### src/rtl/gbdt_dma_feeder_if.sv
// Bus bundle between the system DMA word source, the feeder and the
// accelerator core: 32-bit source word handshake plus the packed beat output.
// master = the side that drives source words and observes beats,
// slave  = the feeder itself.
interface gbdt_dma_feeder_if #(
    parameter int DMA_RATE = 64
) ();
    logic [31:0]         src_data;
    logic                src_valid;
    logic                src_ready;
    logic [DMA_RATE-1:0] DMA_data;
    logic                DMA_valid;

    modport master (
        output src_data,
        output src_valid,
        input  src_ready,
        input  DMA_data,
        input  DMA_valid
    );

    modport slave (
        input  src_data,
        input  src_valid,
        output src_ready,
        output DMA_data,
        output DMA_valid
    );
endinterface

### src/rtl/gbdt_dma_feeder.sv
// gbdt_dma_feeder: packs a 32-bit DMA word stream into DMA_RATE-wide beats,
// buffers them in a small FIFO and emits exactly cfg_beats beats per frame to
// the accelerator core, then waits for gbdt_done before accepting a new frame.
// The accelerator side has no backpressure, so the FIFO absorbs source jitter.
// Optional feature macro: GBDT_FEED_UNDERRUN_CNT_EN (saturating count of
// SEND cycles spent with the FIFO empty).
module gbdt_dma_feeder #(
    parameter int DMA_RATE   = 64,
    parameter int FIFO_DEPTH = 4,
    parameter int BEATS_W    = 8
) (
    input  logic               gbdt_clk,
    input  logic               gbdt_rst,
    input  logic [BEATS_W-1:0] cfg_beats,
    input  logic               feed_start,
    gbdt_dma_feeder_if.slave   bus,
    input  logic               gbdt_done,
    output logic               feed_busy,
    output logic               frame_sent,
    output logic [15:0]        underrun_cnt
);

    localparam int WPB   = DMA_RATE / 32;
    localparam int IDX_W = (WPB > 1) ? $clog2(WPB) : 1;
    localparam int PTR_W = $clog2(FIFO_DEPTH);
    localparam int CNT_W = PTR_W + 1;

    localparam logic [IDX_W-1:0]   LAST_IDX = IDX_W'(WPB - 1);
    localparam logic [IDX_W-1:0]   IDX_ONE  = IDX_W'(1);
    localparam logic [PTR_W-1:0]   PTR_ONE  = PTR_W'(1);
    localparam logic [CNT_W-1:0]   CNT_ONE  = CNT_W'(1);
    localparam logic [CNT_W-1:0]   DEPTH_C  = CNT_W'(FIFO_DEPTH);
    localparam logic [BEATS_W-1:0] REM_ONE  = BEATS_W'(1);

    typedef enum logic [1:0] {
        ST_IDLE = 2'd0,
        ST_SEND = 2'd1,
        ST_WAIT = 2'd2
    } state_t;

    state_t              state_r;
    state_t              next_state_s;

    logic [IDX_W-1:0]    idx_r;
    logic [DMA_RATE-1:0] pack_r;
    logic [DMA_RATE-1:0] beat_s;

    logic [DMA_RATE-1:0] mem_r [FIFO_DEPTH];
    logic [PTR_W-1:0]    wr_ptr_r;
    logic [PTR_W-1:0]    rd_ptr_r;
    logic [CNT_W-1:0]    count_r;

    logic                fifo_full_s;
    logic                fifo_empty_s;
    logic                src_ready_s;
    logic                word_hs_s;
    logic                push_s;
    logic                pop_s;
    logic                start_acc_s;
    logic                done_s;

    logic [BEATS_W-1:0]  remaining_r;
    logic [DMA_RATE-1:0] dma_data_r;
    logic                dma_valid_r;
    logic                frame_sent_r;

    // Full/empty come from the registered count only: a pop in the same cycle
    // does not free a slot for the incoming last word.
    assign fifo_full_s  = (count_r == DEPTH_C);
    assign fifo_empty_s = (count_r == '0);
    assign src_ready_s  = !gbdt_rst && ((idx_r != LAST_IDX) || !fifo_full_s);
    assign word_hs_s    = bus.src_valid && src_ready_s;
    assign push_s       = word_hs_s && (idx_r == LAST_IDX);

    // Current beat image with the incoming word merged into its lane.
    always_comb begin
        beat_s = pack_r;
        beat_s[32*int'(idx_r) +: 32] = bus.src_data;
    end

    // Packer: collects words into lanes, word 0 in the least significant lane.
    always_ff @(posedge gbdt_clk or posedge gbdt_rst) begin
        if (gbdt_rst) begin
            idx_r  <= '0;
            pack_r <= '0;
        end else if (word_hs_s) begin
            pack_r <= beat_s;
            if (idx_r == LAST_IDX) begin
                idx_r <= '0;
            end else begin
                idx_r <= idx_r + IDX_ONE;
            end
        end
    end

    // Beat storage; contents are don't-care once the pointers are reset.
    always_ff @(posedge gbdt_clk) begin
        if (push_s) begin
            mem_r[wr_ptr_r] <= beat_s;
        end
    end

    // FIFO pointers and occupancy; power-of-two depth lets pointers wrap freely.
    always_ff @(posedge gbdt_clk or posedge gbdt_rst) begin
        if (gbdt_rst) begin
            wr_ptr_r <= '0;
            rd_ptr_r <= '0;
            count_r  <= '0;
        end else begin
            if (push_s) begin
                wr_ptr_r <= wr_ptr_r + PTR_ONE;
            end
            if (pop_s) begin
                rd_ptr_r <= rd_ptr_r + PTR_ONE;
            end
            case ({push_s, pop_s})
                2'b10:   count_r <= count_r + CNT_ONE;
                2'b01:   count_r <= count_r - CNT_ONE;
                default: count_r <= count_r;
            endcase
        end
    end

    // Frame state register.
    always_ff @(posedge gbdt_clk or posedge gbdt_rst) begin
        if (gbdt_rst) begin
            state_r <= ST_IDLE;
        end else begin
            state_r <= next_state_s;
        end
    end

    // Next-state and per-cycle control: start acceptance, pops, frame end.
    always_comb begin
        next_state_s = state_r;
        pop_s        = 1'b0;
        start_acc_s  = 1'b0;
        done_s       = 1'b0;
        case (state_r)
            ST_IDLE: begin
                if (feed_start && (cfg_beats != '0)) begin
                    start_acc_s  = 1'b1;
                    next_state_s = ST_SEND;
                end else begin
                    next_state_s = ST_IDLE;
                end
            end
            ST_SEND: begin
                if (!fifo_empty_s) begin
                    pop_s = 1'b1;
                    if (remaining_r == REM_ONE) begin
                        next_state_s = ST_WAIT;
                    end else begin
                        next_state_s = ST_SEND;
                    end
                end else begin
                    next_state_s = ST_SEND;
                end
            end
            ST_WAIT: begin
                if (gbdt_done) begin
                    done_s       = 1'b1;
                    next_state_s = ST_IDLE;
                end else begin
                    next_state_s = ST_WAIT;
                end
            end
            default: begin
                next_state_s = ST_IDLE;
            end
        endcase
    end

    // Beat counter for the current frame, loaded only by an accepted start.
    always_ff @(posedge gbdt_clk or posedge gbdt_rst) begin
        if (gbdt_rst) begin
            remaining_r <= '0;
        end else if (start_acc_s) begin
            remaining_r <= cfg_beats;
        end else if (pop_s) begin
            remaining_r <= remaining_r - REM_ONE;
        end
    end

    // Registered accelerator outputs; data holds between beats.
    always_ff @(posedge gbdt_clk or posedge gbdt_rst) begin
        if (gbdt_rst) begin
            dma_data_r   <= '0;
            dma_valid_r  <= 1'b0;
            frame_sent_r <= 1'b0;
        end else begin
            dma_valid_r  <= pop_s;
            frame_sent_r <= done_s;
            if (pop_s) begin
                dma_data_r <= mem_r[rd_ptr_r];
            end
        end
    end

`ifdef GBDT_FEED_UNDERRUN_CNT_EN
    logic [15:0] underrun_cnt_r;
    logic        underrun_s;

    assign underrun_s = (state_r == ST_SEND) && fifo_empty_s;

    // Saturating count of starved SEND cycles, cleared by each accepted start.
    always_ff @(posedge gbdt_clk or posedge gbdt_rst) begin
        if (gbdt_rst) begin
            underrun_cnt_r <= 16'h0000;
        end else if (start_acc_s) begin
            underrun_cnt_r <= 16'h0000;
        end else if (underrun_s && (underrun_cnt_r != 16'hFFFF)) begin
            underrun_cnt_r <= underrun_cnt_r + 16'h0001;
        end
    end

    assign underrun_cnt = underrun_cnt_r;
`else
    assign underrun_cnt = 16'h0000;
`endif

    assign bus.src_ready = src_ready_s;
    assign bus.DMA_data  = dma_data_r;
    assign bus.DMA_valid = dma_valid_r;
    assign feed_busy     = (state_r != ST_IDLE);
    assign frame_sent    = frame_sent_r;

endmodule

### src/flat_wrapper.sv
// flat-port wrapper written by rule: the top's interface ports become plain ports
module gbdt_dma_feeder_flat 
#(
    parameter int DMA_RATE   = 64,
    parameter int FIFO_DEPTH = 4,
    parameter int BEATS_W    = 8
)
  (gbdt_clk, gbdt_rst, cfg_beats, feed_start, gbdt_done, feed_busy, frame_sent, underrun_cnt, bus_src_data, bus_src_valid, bus_src_ready, bus_DMA_data, bus_DMA_valid);
  gbdt_dma_feeder_if #(.DMA_RATE(DMA_RATE)) bus_i ();
  input  logic gbdt_clk;
  input  logic gbdt_rst;
  input  logic [BEATS_W-1:0] cfg_beats;
  input  logic feed_start;
  input  logic gbdt_done;
  output logic feed_busy;
  output logic frame_sent;
  output logic [15:0] underrun_cnt;
  input wire logic [$bits(bus_i.src_data)-1:0] bus_src_data;
  input wire logic [$bits(bus_i.src_valid)-1:0] bus_src_valid;
  output wire logic [$bits(bus_i.src_ready)-1:0] bus_src_ready;
  output wire logic [$bits(bus_i.DMA_data)-1:0] bus_DMA_data;
  output wire logic [$bits(bus_i.DMA_valid)-1:0] bus_DMA_valid;
  assign bus_i.src_data = bus_src_data;
  assign bus_i.src_valid = bus_src_valid;
  assign bus_src_ready = bus_i.src_ready;
  assign bus_DMA_data = bus_i.DMA_data;
  assign bus_DMA_valid = bus_i.DMA_valid;
  gbdt_dma_feeder #(.DMA_RATE(DMA_RATE), .FIFO_DEPTH(FIFO_DEPTH), .BEATS_W(BEATS_W)) u_core (.gbdt_clk(gbdt_clk), .gbdt_rst(gbdt_rst), .cfg_beats(cfg_beats), .feed_start(feed_start), .bus(bus_i), .gbdt_done(gbdt_done), .feed_busy(feed_busy), .frame_sent(frame_sent), .underrun_cnt(underrun_cnt));
endmodule
### config.mk
export PLATFORM = ihp-sg13g2
export DESIGN_NAME = gbdt_dma_feeder_flat
export DESIGN_NICKNAME = d
export VERILOG_FILES = /design/src/rtl/gbdt_dma_feeder_if.sv /design/src/rtl/gbdt_dma_feeder.sv /design/src/flat_wrapper.sv
export SDC_FILE = /design/constraint.sdc
export NUM_CORES = 1
export LEC_CHECK = 0
export BUFFER_PORTS_ARGS = -buffer_cell sg13g2_buf_4
export CAP_MARGIN = 10
export CORE_UTILIZATION = 55
export CTS_BUF_LIST = sg13g2_buf_4 sg13g2_buf_8
export CTS_CLUSTER_SIZE = 6
export DETAILED_ROUTE_END_ITERATION = 8
export GPL_ROUTABILITY_DRIVEN = 0
export GPL_TIMING_DRIVEN = 0
export PLACE_DENSITY = 0.86
export SKIP_CTS_REPAIR_TIMING = 1
export SLEW_MARGIN = 5
export SYNTH_ARGS = -nofsm -noshare
export SYNTH_HDL_FRONTEND = slang
export SYNTH_SLANG_ARGS = --single-unit
### constraint.sdc
create_clock -name gbdt_clk -period 3.3 [get_ports gbdt_clk]
set_clock_uncertainty 0.2 [all_clocks]
set_input_delay 0.33 -clock gbdt_clk [delete_from_list [all_inputs] [get_ports gbdt_clk]]
set_output_delay 0.33 -clock gbdt_clk [all_outputs]
set_load 0.05 [all_outputs]
### ihp-sg13g2_excerpts/config.mk
# Some lines of ihp-sg13g2/config.mk
# A value set with ?= is a default, which the design's own settings replace.
export DONT_USE_CELLS += \
sg13g2_lgcp_1 \
sg13g2_sighold \
sg13g2_slgcp_1 \
sg13g2_dfrbp_2
export IO_PLACER_V ?= Metal2
export IO_PLACER_H ?= Metal3
export MIN_ROUTING_LAYER    ?= Metal2
export MAX_ROUTING_LAYER    ?= Metal5
### ihp-sg13g2_excerpts/tech.lef
# Some lines of ihp-sg13g2/lef/sg13g2_tech.lef
LAYER Metal2
  TYPE ROUTING ;
  DIRECTION VERTICAL ;
  PITCH 0.48 ;
  WIDTH 0.20 ;
END Metal2
LAYER Metal3
  TYPE ROUTING ;
  DIRECTION HORIZONTAL ;
  PITCH 0.42 ;
  WIDTH 0.20 ;
END Metal3
LAYER Metal4
  TYPE ROUTING ;
  DIRECTION VERTICAL ;
  PITCH 0.48 ;
  WIDTH 0.20 ;
END Metal4
LAYER Metal5
  TYPE ROUTING ;
  DIRECTION HORIZONTAL ;
  PITCH 0.42 ;
  WIDTH 0.20 ;
END Metal5
# Some lines of ihp-sg13g2/lef/sg13g2_stdcell.lef
SITE CoreSite
  CLASS CORE ;
  SIZE 0.48 BY 3.78 ;
END CoreSite
### ihp-sg13g2_excerpts/setRC.tcl
# Some lines of ihp-sg13g2/setRC.tcl
# kohm/um and pF/um, for estimates until the routed wires are extracted.
set_layer_rc -layer Metal2 -resistance 2.53519E-03 -capacitance 1.69121E-04
set_layer_rc -layer Metal3 -resistance 1.54329E-03 -capacitance 1.82832E-04
set_layer_rc -layer Metal4 -resistance 6.31424E-04 -capacitance 1.66454E-04
set_layer_rc -layer Metal5 -resistance 6.84051E-04 -capacitance 8.57431E-05
set_wire_rc -signal -resistance 2.07259E-03 -capacitance 1.73072E-04
set_wire_rc -clock -resistance 2.48603E-03 -capacitance 1.44812E-04
### ihp-sg13g2_excerpts/cells.lib
/* An excerpt, not the whole library; the values are those that the flow read. Cells: for some kinds
   of gate, the type with the most total area after synthesis of run 1. Some cells of the worst
   setup path after synthesis of run 1 are included. Delay tables are given for some arcs of that
   path. Of an arc's conditions, only those that set its delay on the path are kept. Further tables
   are examples, with their first few index points only. Other cells, attributes and tables are
   omitted. */
/* ihp-sg13g2/lib/sg13g2_stdcell_typ_1p20V_25C.lib */
library (sg13g2_stdcell_typ_1p20V_25C) {
  delay_model : table_lookup;
  capacitive_load_unit (1,pf);
  leakage_power_unit : "1pW";
  time_unit : "1ns";
  voltage_unit : "1V";
  nom_temperature : 25;
  nom_voltage : 1.2;
  operating_conditions (sg13g2_stdcell_typ_1p20V_25C) {
    process : 1;
    temperature : 25;
    voltage : 1.2;
  }
  power_lut_template (POWER_7x7ds1) {
    variable_1 : input_transition_time;
    variable_2 : total_output_net_capacitance;
  }
  lu_table_template (TIMING_DELAY_7x7ds1) {
    variable_1 : input_net_transition;
    variable_2 : total_output_net_capacitance;
  }
  power_lut_template (passive_POWER_7x1ds1) {
    variable_1 : input_transition_time;
  }
  cell (sg13g2_buf_8) {
    area : 23.5872;
    cell_leakage_power : 692.69;
    pin (X) {
      direction : "output";
      function : "A";
      timing () {
        related_pin : "A";
        timing_sense : positive_unate;
        timing_type : combinational;
        cell_fall (TIMING_DELAY_7x7ds1) {
          index_1 ("0.0186, 0.0966, 0.174, 0.3294, 0.6408, 1.263, 2.5074");
          index_2 ("0.001, 0.1872, 0.312, 0.5184, 0.864, 1.44, 2.4");
          values ( \
            "0.0630408, 0.128584, 0.164302, 0.222447, 0.319423, 0.480942, 0.749679", \
            "0.100198, 0.166951, 0.202729, 0.260967, 0.357986, 0.519298, 0.787991", \
            "0.124937, 0.193854, 0.229647, 0.287936, 0.384826, 0.546217, 0.814808", \
            "0.160674, 0.234479, 0.270332, 0.328381, 0.425315, 0.58644, 0.855168", \
            "0.209615, 0.292884, 0.329405, 0.386781, 0.483137, 0.643491, 0.912004", \
            "0.270826, 0.368124, 0.405768, 0.465241, 0.5607, 0.720198, 0.98756", \
            "0.347584, 0.465706, 0.509064, 0.569767, 0.666411, 0.82741, 1.09411" \
          );
        }
      }
    }
    pin (A) {
      direction : "input";
      capacitance : 0.00856578;
    }
  }
  cell (sg13g2_dfrbpq_1) {
    area : 48.9888;
    cell_leakage_power : 510.516;
    pin (Q) {
      direction : "output";
      function : "IQ";
    }
    pin (CLK) {
      direction : "input";
      capacitance : 0.00276968;
      internal_power () {
        rise_power (passive_POWER_7x1ds1) {
          index_1 ("0.0186, 0.0966");
          values ( \
            "0.0110468, 0.0106605" \
          );
        }
      }
    }
    pin (D) {
      direction : "input";
      capacitance : 0.00141962;
    }
    pin (RESET_B) {
      direction : "input";
      capacitance : 0.00508666;
    }
    ff (IQ,IQN) {
      clear : "RESET_B'";
      clocked_on : "CLK";
      next_state : "D";
    }
  }
  cell (sg13g2_mux2_1) {
    area : 18.144;
    cell_leakage_power : 246.339;
    pin (X) {
      direction : "output";
      function : "(!S*A0)+(S*A1)";
      timing () {
        related_pin : "S";
        timing_sense : negative_unate;
        timing_type : combinational;
        when : "(A0 * !A1)";
        cell_rise (TIMING_DELAY_7x7ds1) {
          index_1 ("0.0186, 0.0966, 0.174, 0.3294, 0.6408, 1.263, 2.5074");
          index_2 ("0.001, 0.0234, 0.039, 0.0648, 0.108, 0.18, 0.3");
          values ( \
            "0.115562, 0.184804, 0.228487, 0.300162, 0.420002, 0.619189, 0.950864", \
            "0.148863, 0.218209, 0.261906, 0.333675, 0.453421, 0.652689, 0.984593", \
            "0.169573, 0.238893, 0.282511, 0.354227, 0.473924, 0.673092, 1.00505", \
            "0.198968, 0.268352, 0.312032, 0.383808, 0.503451, 0.702602, 1.03451", \
            "0.239616, 0.309238, 0.352924, 0.424786, 0.544443, 0.743686, 1.07545", \
            "0.291374, 0.361519, 0.405289, 0.477068, 0.596893, 0.796155, 1.12786", \
            "0.354329, 0.426147, 0.46997, 0.541779, 0.661602, 0.861093, 1.19323" \
          );
        }
      }
      internal_power () {
        related_pin : "S";
        rise_power (POWER_7x7ds1) {
          index_1 ("0.0186, 0.0966, 0.174");
          index_2 ("0.001, 0.0234");
          values ( \
            "0.00907677, 0.00945737", \
            "0.00898543, 0.00934673", \
            "0.00895423, 0.00924473" \
          );
        }
      }
    }
    pin (A0) {
      direction : "input";
      capacitance : 0.00278055;
    }
    pin (A1) {
      direction : "input";
      capacitance : 0.00288461;
    }
    pin (S) {
      direction : "input";
      capacitance : 0.00505031;
    }
  }
  cell (sg13g2_nand3_1) {
    area : 9.072;
    pin (Y) {
      direction : "output";
      function : "!(A*B*C)";
      timing () {
        related_pin : "A";
        timing_sense : negative_unate;
        timing_type : combinational;
        cell_fall (TIMING_DELAY_7x7ds1) {
          index_1 ("0.0186, 0.0966, 0.174, 0.3294, 0.6408, 1.263, 2.5074");
          index_2 ("0.001, 0.0234, 0.039, 0.0648, 0.108, 0.18, 0.3");
          values ( \
            "0.0439296, 0.180243, 0.273306, 0.426913, 0.684112, 1.11264, 1.82685", \
            "0.0694206, 0.217081, 0.310674, 0.464647, 0.722055, 1.15111, 1.86538", \
            "0.0856332, 0.252329, 0.347774, 0.502035, 0.759518, 1.18809, 1.90242", \
            "0.108146, 0.311207, 0.416124, 0.575859, 0.834069, 1.2623, 1.97746", \
            "0.140848, 0.401689, 0.527262, 0.708536, 0.98259, 1.41476, 2.12781", \
            "0.187646, 0.531913, 0.692326, 0.915855, 1.23504, 1.70455, 2.43509", \
            "0.254861, 0.712685, 0.926169, 1.21319, 1.61689, 2.17871, 2.99382" \
          );
        }
      }
    }
    pin (A) {
      direction : "input";
      capacitance : 0.00287977;
    }
    pin (B) {
      direction : "input";
      capacitance : 0.00300949;
    }
    pin (C) {
      direction : "input";
      capacitance : 0.00297917;
    }
  }
}
# ---- Cells and area after synthesis of run 1, for the excerpt's cell types
# cell_type n area_um2
set synth_cell_usage {}
lappend synth_cell_usage {dfrbpq_1 404 19791.5}
lappend synth_cell_usage {mux2_1 449 8146.7}
lappend synth_cell_usage {buf_8 25 589.7}
lappend synth_cell_usage {nand3_1 2 18.1}
lappend synth_cell_usage {{types not in the excerpt (28)} 223 3937.0}
lappend synth_cell_usage {total 1103 32482.9}

# ---- Slew, load and delay along the worst setup path after synthesis of run 1
# OpenSTA, ideal clock, no wires.
dict set report synth_path_start {
  path_kind {input -> register}
  port_arrival_ns 0.3300
}
# cell_type arc edge_in_out input_transition_ns output_load_pF cell_delay_ns
set synth_arcs {}
lappend synth_arcs {inv_1 A->Y fall->rise 0.0000 0.7598 2.1088}
lappend synth_arcs {nand3_1 A->Y rise->fall 3.0589 0.0026 0.3204}
lappend synth_arcs {buf_2 A->X fall->fall 0.3311 0.0110 0.1703}
lappend synth_arcs {buf_8 A->X fall->fall 0.0426 0.0398 0.0882}
lappend synth_arcs {buf_2 A->X fall->fall 0.0311 0.0500 0.1322}
lappend synth_arcs {mux2_1 S->X fall->rise 0.0868 0.0014 0.1460}
dict set report synth_path_end {
  arrival_time_ns 3.2958
  required_ns 2.9822
  setup_slack_ns -0.3137
}

==> results of run 1 <==
==> worst max-delay path, cell delays in order <==
cell and delay [ps]:
buf_4 70, inv_2 20, buf_1 170, buf_1 190, buf_1 210, buf_1 230
nand3_1 70, buf_2 100, buf_8 80, buf_1 260, buf_4 210, buf_1 280
mux2_1 240
==> synthesized netlist by cell type, drive strengths merged <==
master / count
inv: 9
o21ai: 9
nor3: 9
and2: 7
nor4: 4
tielo: 1
buf: 92
nand4: 1
nand2: 4
a21oi: 3
xnor2: 6
tiehi: 1
or3: 1
nor2b: 5
and3: 1
a221oi: 5
nand3b: 1
nor2: 7
a22oi: 7
a21o: 4
mux4: 64
dfrbpq: 404
and4: 1
nand2b: 6
mux2: 449
nand3: 2
==> power by group through the flow <==
stage	combinational, uW	clock [uW]	sequential [uW]
floorplan	3980	0	11000
global placement	5710	0	10700
detailed placement	5990	0	10800
CTS	6050	3500	10700
global route	6420	3700	10900
finish	6020	3500	10700
==> layout by cell type (no fill, tap or decap), types with 3 or more instances in the layout <==
| master | instances |
|---|---|
| a21o_1 | 4 |
| a21oi_1 | 3 |
| a221oi_1 | 5 |
| a22oi_1 | 7 |
| and2_1 | 7 |
| buf_1 | 127 |
| buf_2 | 24 |
| buf_4 | 118 |
| buf_8 | 122 |
| dfrbpq_1 | 404 |
| inv_1 | 7 |
| mux2_1 | 449 |
| mux4_1 | 64 |
| nand2_1 | 3 |
| nand2b_1 | 6 |
| nor2_1 | 7 |
| nor2b_1 | 5 |
| nor3_1 | 5 |
| nor3_2 | 4 |
| nor4_1 | 4 |
| o21ai_1 | 9 |
| tiehi | 256 |
| tielo | 16 |
| xnor2_1 | 6 |
==> per-stage QoR <==
| stage | instances | utilization | total power (uW) |
|---|---|---|---|
| 2_1_floorplan | 1373 | - | 15000 |
| 3_3_place_gp | 1485 | 0.625 | 16400 |
| 3_5_place_dp | 1575 | 0.636 | 16700 |
| 4_1_cts | 1673 | 0.676 | 20300 |
| 5_1_grt | 1675 | 0.677 | 21000 |
| 6_report | 1675 | 0.677 | 20200 |
==> cell type report <==
type / count / area (um2) / share of cell area
flip-flops and latches: 404 / 19800 / 0.507
multi-input cells: 596 / 11500 / 0.294
repair buffers: 204 / 2310 / 0.0592
clock buffers: 97 / 2290 / 0.0586
tie cells: 272 / 1970 / 0.0505
plain buffers: 92 / 1160 / 0.0298
inverters: 9 / 52.6 / 0.00135
clock inverters: 1 / 10.9 / 0.000279
==> path summary, 6_finish.rpt <==
kind                                     startpoint                      end  slack, ps  cells after the start
worst max-delay path                       gbdt_rst        u_core.pack_r[36]        840                     13
worst min register to register  u_core.mem_r[3][47]      u_core.mem_r[3][47]        120                      1
max in group asynchronous                  gbdt_rst  u_core.bus.DMA_data[59]       1610                      7
worst max register to register         u_core.idx_r      u_core.mem_r[1][30]        980                     10
min in group asynchronous                  gbdt_rst        u_core.frame_sent        440                      4
worst min-delay path                   cfg_beats[5]    u_core.remaining_r[5]         40                      3
==> cells by family (layout without fill, tap and decap cells) <==
family                 Yosys count  count (layout)
AO/OA/AOI/OAI                   28              28
multiplexers                   513             513
AND/OR/NAND/NOR                 49              49
flip-flops                     404             404
other                            2             272
XOR/XNOR                         6               6
buffers and inverters          101             403
==> sequential cells by signal (all words and copies together) (netlist names) <==
signal	cells
u_core.bus.DMA_data	64
u_core.bus.DMA_valid	1
u_core.count_r	3
u_core.frame_sent	1
u_core.idx_r	1
u_core.mem_r	256
u_core.pack_r	64
u_core.rd_ptr_r	2
u_core.remaining_r	8
u_core.state_r	2
u_core.wr_ptr_r	2
==> per-layer routing <==
layer   track usage  wire length [um]  share of wire
Metal2        0.245             31700           0.55
Metal4      0.00212              1060          0.018
Metal3        0.156             25200           0.43
Metal5            0               135         0.0023
==> flow_metrics.py, run 1 <==
metrics = {
    "logic_synthesis": {
        "synth_top_cell_by_area": "dfrbpq_1",
        "ys_types": 32,
        "yosysTopAreaCellShare": 0.609,
        "ys_ff_latch": 404,
        "ys_seq_area_frac": 0.609,
        "synthMuxAreaShare": 0.326,
        "syn_area_um2": 32500,
        "yosys-top-cells-area": "dfrbpq_1 (61%), mux2_1 (25%), mux4_1 (7.5%)",
        "synth_comb_area_leader": "multiplexers",
        "synth_compound_area_frac": 0.00949,
        "ys_warn_count": 1,
        "syn_inst": 1103,
        "synth-simple-area-share": 0.0149,
        "synth-xor-area-share": 0.00268,
        "avgSynthCellArea_um2": 29.4,
    },
    "clock_network": {
        "clk_latency_ps": 330,
        "cts_root_buffer": "buf_8",
        "cts_tree": "built",
        "htree_levels": 4,
        "cts.sinks": 404,
        "clk_path_buf_depth": 3,
        "cts_buffers": 85,
        "clk_pin_slew_worst_paths_ps": 30,
    },
    "die": {
        "die-area_um2": 77300,
        "dieHeight_um": 278,
        "tap_cells": 0,
        "die_width_um": 278,
        "row_count": 63,
        "pin_count": 129,
        "core_um2": 57700,
        "start_util": 0.563,
    },
    "layout": {
        "antenna_cells": 0,
        "final_area_um2": 39100,
        "n_fill_cell": 2379,
        "drive_above_1_share": 0.162,
        "final_nets": 1709,
        "syn_to_final_growth_pct": 20.2,
    },
    "timing": {
        "setup_viol": 0,
        "finalCritPeriodShare": 0.747,
        "fmax_ghz": 0.406,
        "finalHoldViolations": 0,
        "slew_headroom": 0.814,
        "hold_ws_ps": 36.3,
        "slew_viol_final": 0,
        "finalSetupTns_ps": 0,
        "timing.final.ws_setup_ps": 836,
        "rsz0062_at_grt": "false",
        "fanout_violations": 1,
        "min_period_ps": 2460,
        "tightest_slew_ps": 467,
    },
    "global_route": {
        "grt_pass1_vias": 11521,
        "track_usage": 0.0988,
        "antenna_found_initial": 0,
        "grt_pass1_wl_um": 88300,
        "grt_overflow": 0,
        "grt_max_degree": 17,
    },
    "placement": {
        "dp_hpwl_um": 43800,
        "port_buffers": 112,
        "placed_cell_area_um2": 36700,
        "post-place-ws_ps": 498,
    },
    "routing": {
        "routedWlPerCell_um": 34.7,
        "wirelength_um": 58200,
        "dr.first_iter.drc_count": 414,
        "vias": 10241,
        "ant_nets": 0,
        "drc": 0,
        "dr.pass1.iters": 4,
        "viasPerCell": 6.11,
    },
    "min_path": {
        "min_path_type": "in2reg",
    },
    "pwr": {
        "p_int_uw": 15400,
        "pwr-share-clk": 0.173,
        "p_sw_uw": 4820,
        "swShare": 0.238,
        "power.leakage_uw": 1.49,
        "ir_drop_uv": 5300,
        "power_frac_comb": 0.298,
        "powerDensity_nw_per_um2": 518,
        "seqPwrFrac": 0.529,
    },
    "outcome": {
        "violations": "fanout limit",
        "status": "complete, but fails checks",
    },
    "worst_setup_path": {
        "cp_max_fo": 8,
        "cp_data_arrival_time_ps": 2480,
        "crit_required_ps": 3310,
        "end_kind": "flop",
        "critPathLaunchType": "input pin",
        "criticalPathCategory": "in2reg",
    },
    "run": {
        "maxCapViolations": 0,
    },
}
No activity file was read; power rests on OpenSTA's default activity.
==> run 2, diff against run 1 <==
--- a/config.mk
+++ b/config.mk
@@ -13,7 +13,7 @@
 export DETAILED_ROUTE_END_ITERATION = 8
 export GPL_ROUTABILITY_DRIVEN = 0
 export GPL_TIMING_DRIVEN = 0
-export PLACE_DENSITY = 0.86
+export PLACE_DENSITY = 0.83
 export SKIP_CTS_REPAIR_TIMING = 1
 export SLEW_MARGIN = 5
 export SYNTH_ARGS = -nofsm -noshare
==> constraint.sdc (replaced) <==
create_clock -name gbdt_clk -period 2.35 [get_ports gbdt_clk]
set_clock_uncertainty 0.2 [all_clocks]
set_input_delay 0.235 -clock gbdt_clk [delete_from_list [all_inputs] [get_ports gbdt_clk]]
set_output_delay 0.235 -clock gbdt_clk [all_outputs]
set_load 0.05 [all_outputs]
==> run 2 against run 1 <==
- setup slack worse by 700 ps
- sequential share of layout area down 0.21 points
- the flow still finishes with violations (fanout limit)
- global-route usage down 0.075 points
- register-to-register slack worse by 850 ps
- sequential power up 40%
- non-clock buffer count up 9
- clock-buffer cell count unchanged
- first-iteration DRC count up 19%
==> flow_metrics.py, run 2 (synthesis gave the netlist of run 1 again) <==
metrics = {
    "pwr": {
        "power.leakage_uw": 1.49,
        "ir_drop_uv": 9550,
        "powerDensity_nw_per_um2": 724,
    },
    "routing": {
        "dr.first_iter.drc_count": 494,
        "ant_nets": 0,
        "viasPerCell": 6.12,
        "dr.pass1.iters": 5,
        "drc": 0,
        "wirelength_um": 58500,
        "routedWlPerCell_um": 34.7,
        "vias": 10305,
    },
    "outcome": {
        "violations": "fanout limit",
        "status": "complete, but fails checks",
    },
    "layout": {
        "register_area_um2": 19800,
        "largest_reg_flops": 256,
        "syn_to_final_growth_pct": 20.7,
        "largest_register": "u_core.mem_r",
        "n_fill_cell": 2367,
        "drive_above_1_share": 0.166,
        "fin_cells": 1684,
        "antenna_cells": 0,
        "final_cell_mix": "mux2_1 (449), dfrbpq_1 (404), tiehi (256), buf_8 (122), buf_1 (120)",
        "final_nets": 1718,
        "final_common_cell": "mux2_1",
        "multi_input_area_um2": 11500,
    },
    "die": {
        "core_um2": 57700,
        "start_util": 0.563,
        "pin_count": 129,
        "tap_cells": 0,
        "dieHeight_um": 278,
        "die_width_um": 278,
        "die-area_um2": 77300,
        "row_count": 63,
    },
    "worst_setup_path": {
        "end_kind": "flop",
        "r2r-end": "u_core.bus.DMA_data[7]",
        "criticalPathCategory": "reg2reg",
        "cp_data_arrival_time_ps": 2230,
        "critPathLaunchType": "flop",
        "rr_worst_depth": 7,
        "slowest_delay_ps": 410,
        "critPathLaunch": "u_core.rd_ptr_r[0]",
        "critPathBufInv": 5,
        "rrSetupSlack_ps": 130,
        "crit_required_ps": 2360,
        "cp_max_fo": 8,
        "cp_common_cell": "buf_1",
        "crit_path_cell_trace": "buf_1, buf_2, buf_1, buf_2, buf_1, mux4_1, mux2_1",
        "r2r-start": "u_core.rd_ptr_r[0]",
        "slowest_stage": "buf_1",
        "cpLargestDelayFamily": "buffers and inverters",
    },
    "timing": {
        "tightest_slew_ps": 491,
        "slew_viol_final": 0,
        "finalHoldViolations": 0,
        "slew_headroom": 0.804,
        "fmax_ghz": 0.451,
        "finalCritPeriodShare": 0.943,
        "min_period_ps": 2220,
        "hold_ws_ps": 20.1,
        "rsz0062_at_grt": "false",
        "setup_viol": 0,
        "fanout_violations": 1,
    },
    "clock_network": {
        "htree_levels": 4,
        "clk_latency_ps": 330,
        "cts_root_buffer": "buf_8",
        "cts_tree": "built",
        "cts.sinks": 404,
        "clk_path_buf_depth": 3,
        "cts_buffers": 85,
        "clk_pin_slew_worst_paths_ps": 30,
    },
    "min_path": {
        "worstHoldPathCells": 4,
        "whs_endpoint": "u_core.wr_ptr_r[0]",
        "hold_path.startpoint": "bus_src_valid",
        "min_path_type": "in2reg",
    },
    "global_route": {
        "antenna_found_initial": 0,
        "grt_overflow": 0,
        "track_usage": 0.0981,
        "grt_pass1_vias": 11255,
        "grt_pass1_wl_um": 86900,
        "grt_max_degree": 17,
    },
    "placement": {
        "post-place-cells": 1576,
        "port_buffers": 112,
        "dp_hpwl_um": 43500,
    },
    "run": {
        "maxCapViolations": 0,
    },
}
-- run 2: worst reg2reg max path, stage by stage, from the launching register on --
cell and delay [ps]:
dfrbpq_1 180, buf_1 90, buf_2 130, buf_1 350
buf_2 230, buf_1 410, mux4_1 370, mux2_1 130
-- run 2: per-stage QoR --
step	setup TNS [ps]	utilization	worst slack, ps	total power (uW)	cell area, um2
4_1_cts	-2130	0.676	-131	28400	39000
2_1_floorplan	0	-	1.83	21000	34400
3_5_place_dp	-16830	0.636	-485	23500	36700
5_1_grt	0	0.679	9.35	29500	39200
3_3_place_gp	-81360	0.625	-745	23000	36100
6_report	0	0.679	134	28400	39200
-- run 2: final cells by class --
type / instances / share of cell area
sequential: 404 / 0.505
multi-input combinational: 596 / 0.292
timing repair buffer: 213 / 0.0630
clock buffer: 97 / 0.0583
tie: 272 / 0.0503
buffer: 92 / 0.0297
inverter: 9 / 0.00134
clock inverter: 1 / 0.000278
-- run 2: power by group --
group | total (uW) | internal [uW] | switching, uW
clock | 4920 | 3020 | 1900
combinational | 8430 | 4720 | 3710
sequential | 15000 | 13900 | 1130
-- run 2: layer usage --
metal   vias up  track usage  wire, um
Metal1     5339            -         -
Metal2     4813        0.244     32000
Metal3      150        0.155     25200
Metal4        3      0.00234      1210
Metal5        -            0        25
-- run 2: worst max path at each step --
stage,end,slack [ps],cells past startpoint
floorplan,u_core.pack_r[10],2,6
global placement,u_core.pack_r[14],-750,7
detailed placement,u_core.pack_r[30],-490,13
CTS,u_core.pack_r[30],-130,13
global route,u_core.bus.DMA_data[7],9,7
finish,u_core.bus.DMA_data[7],130,7
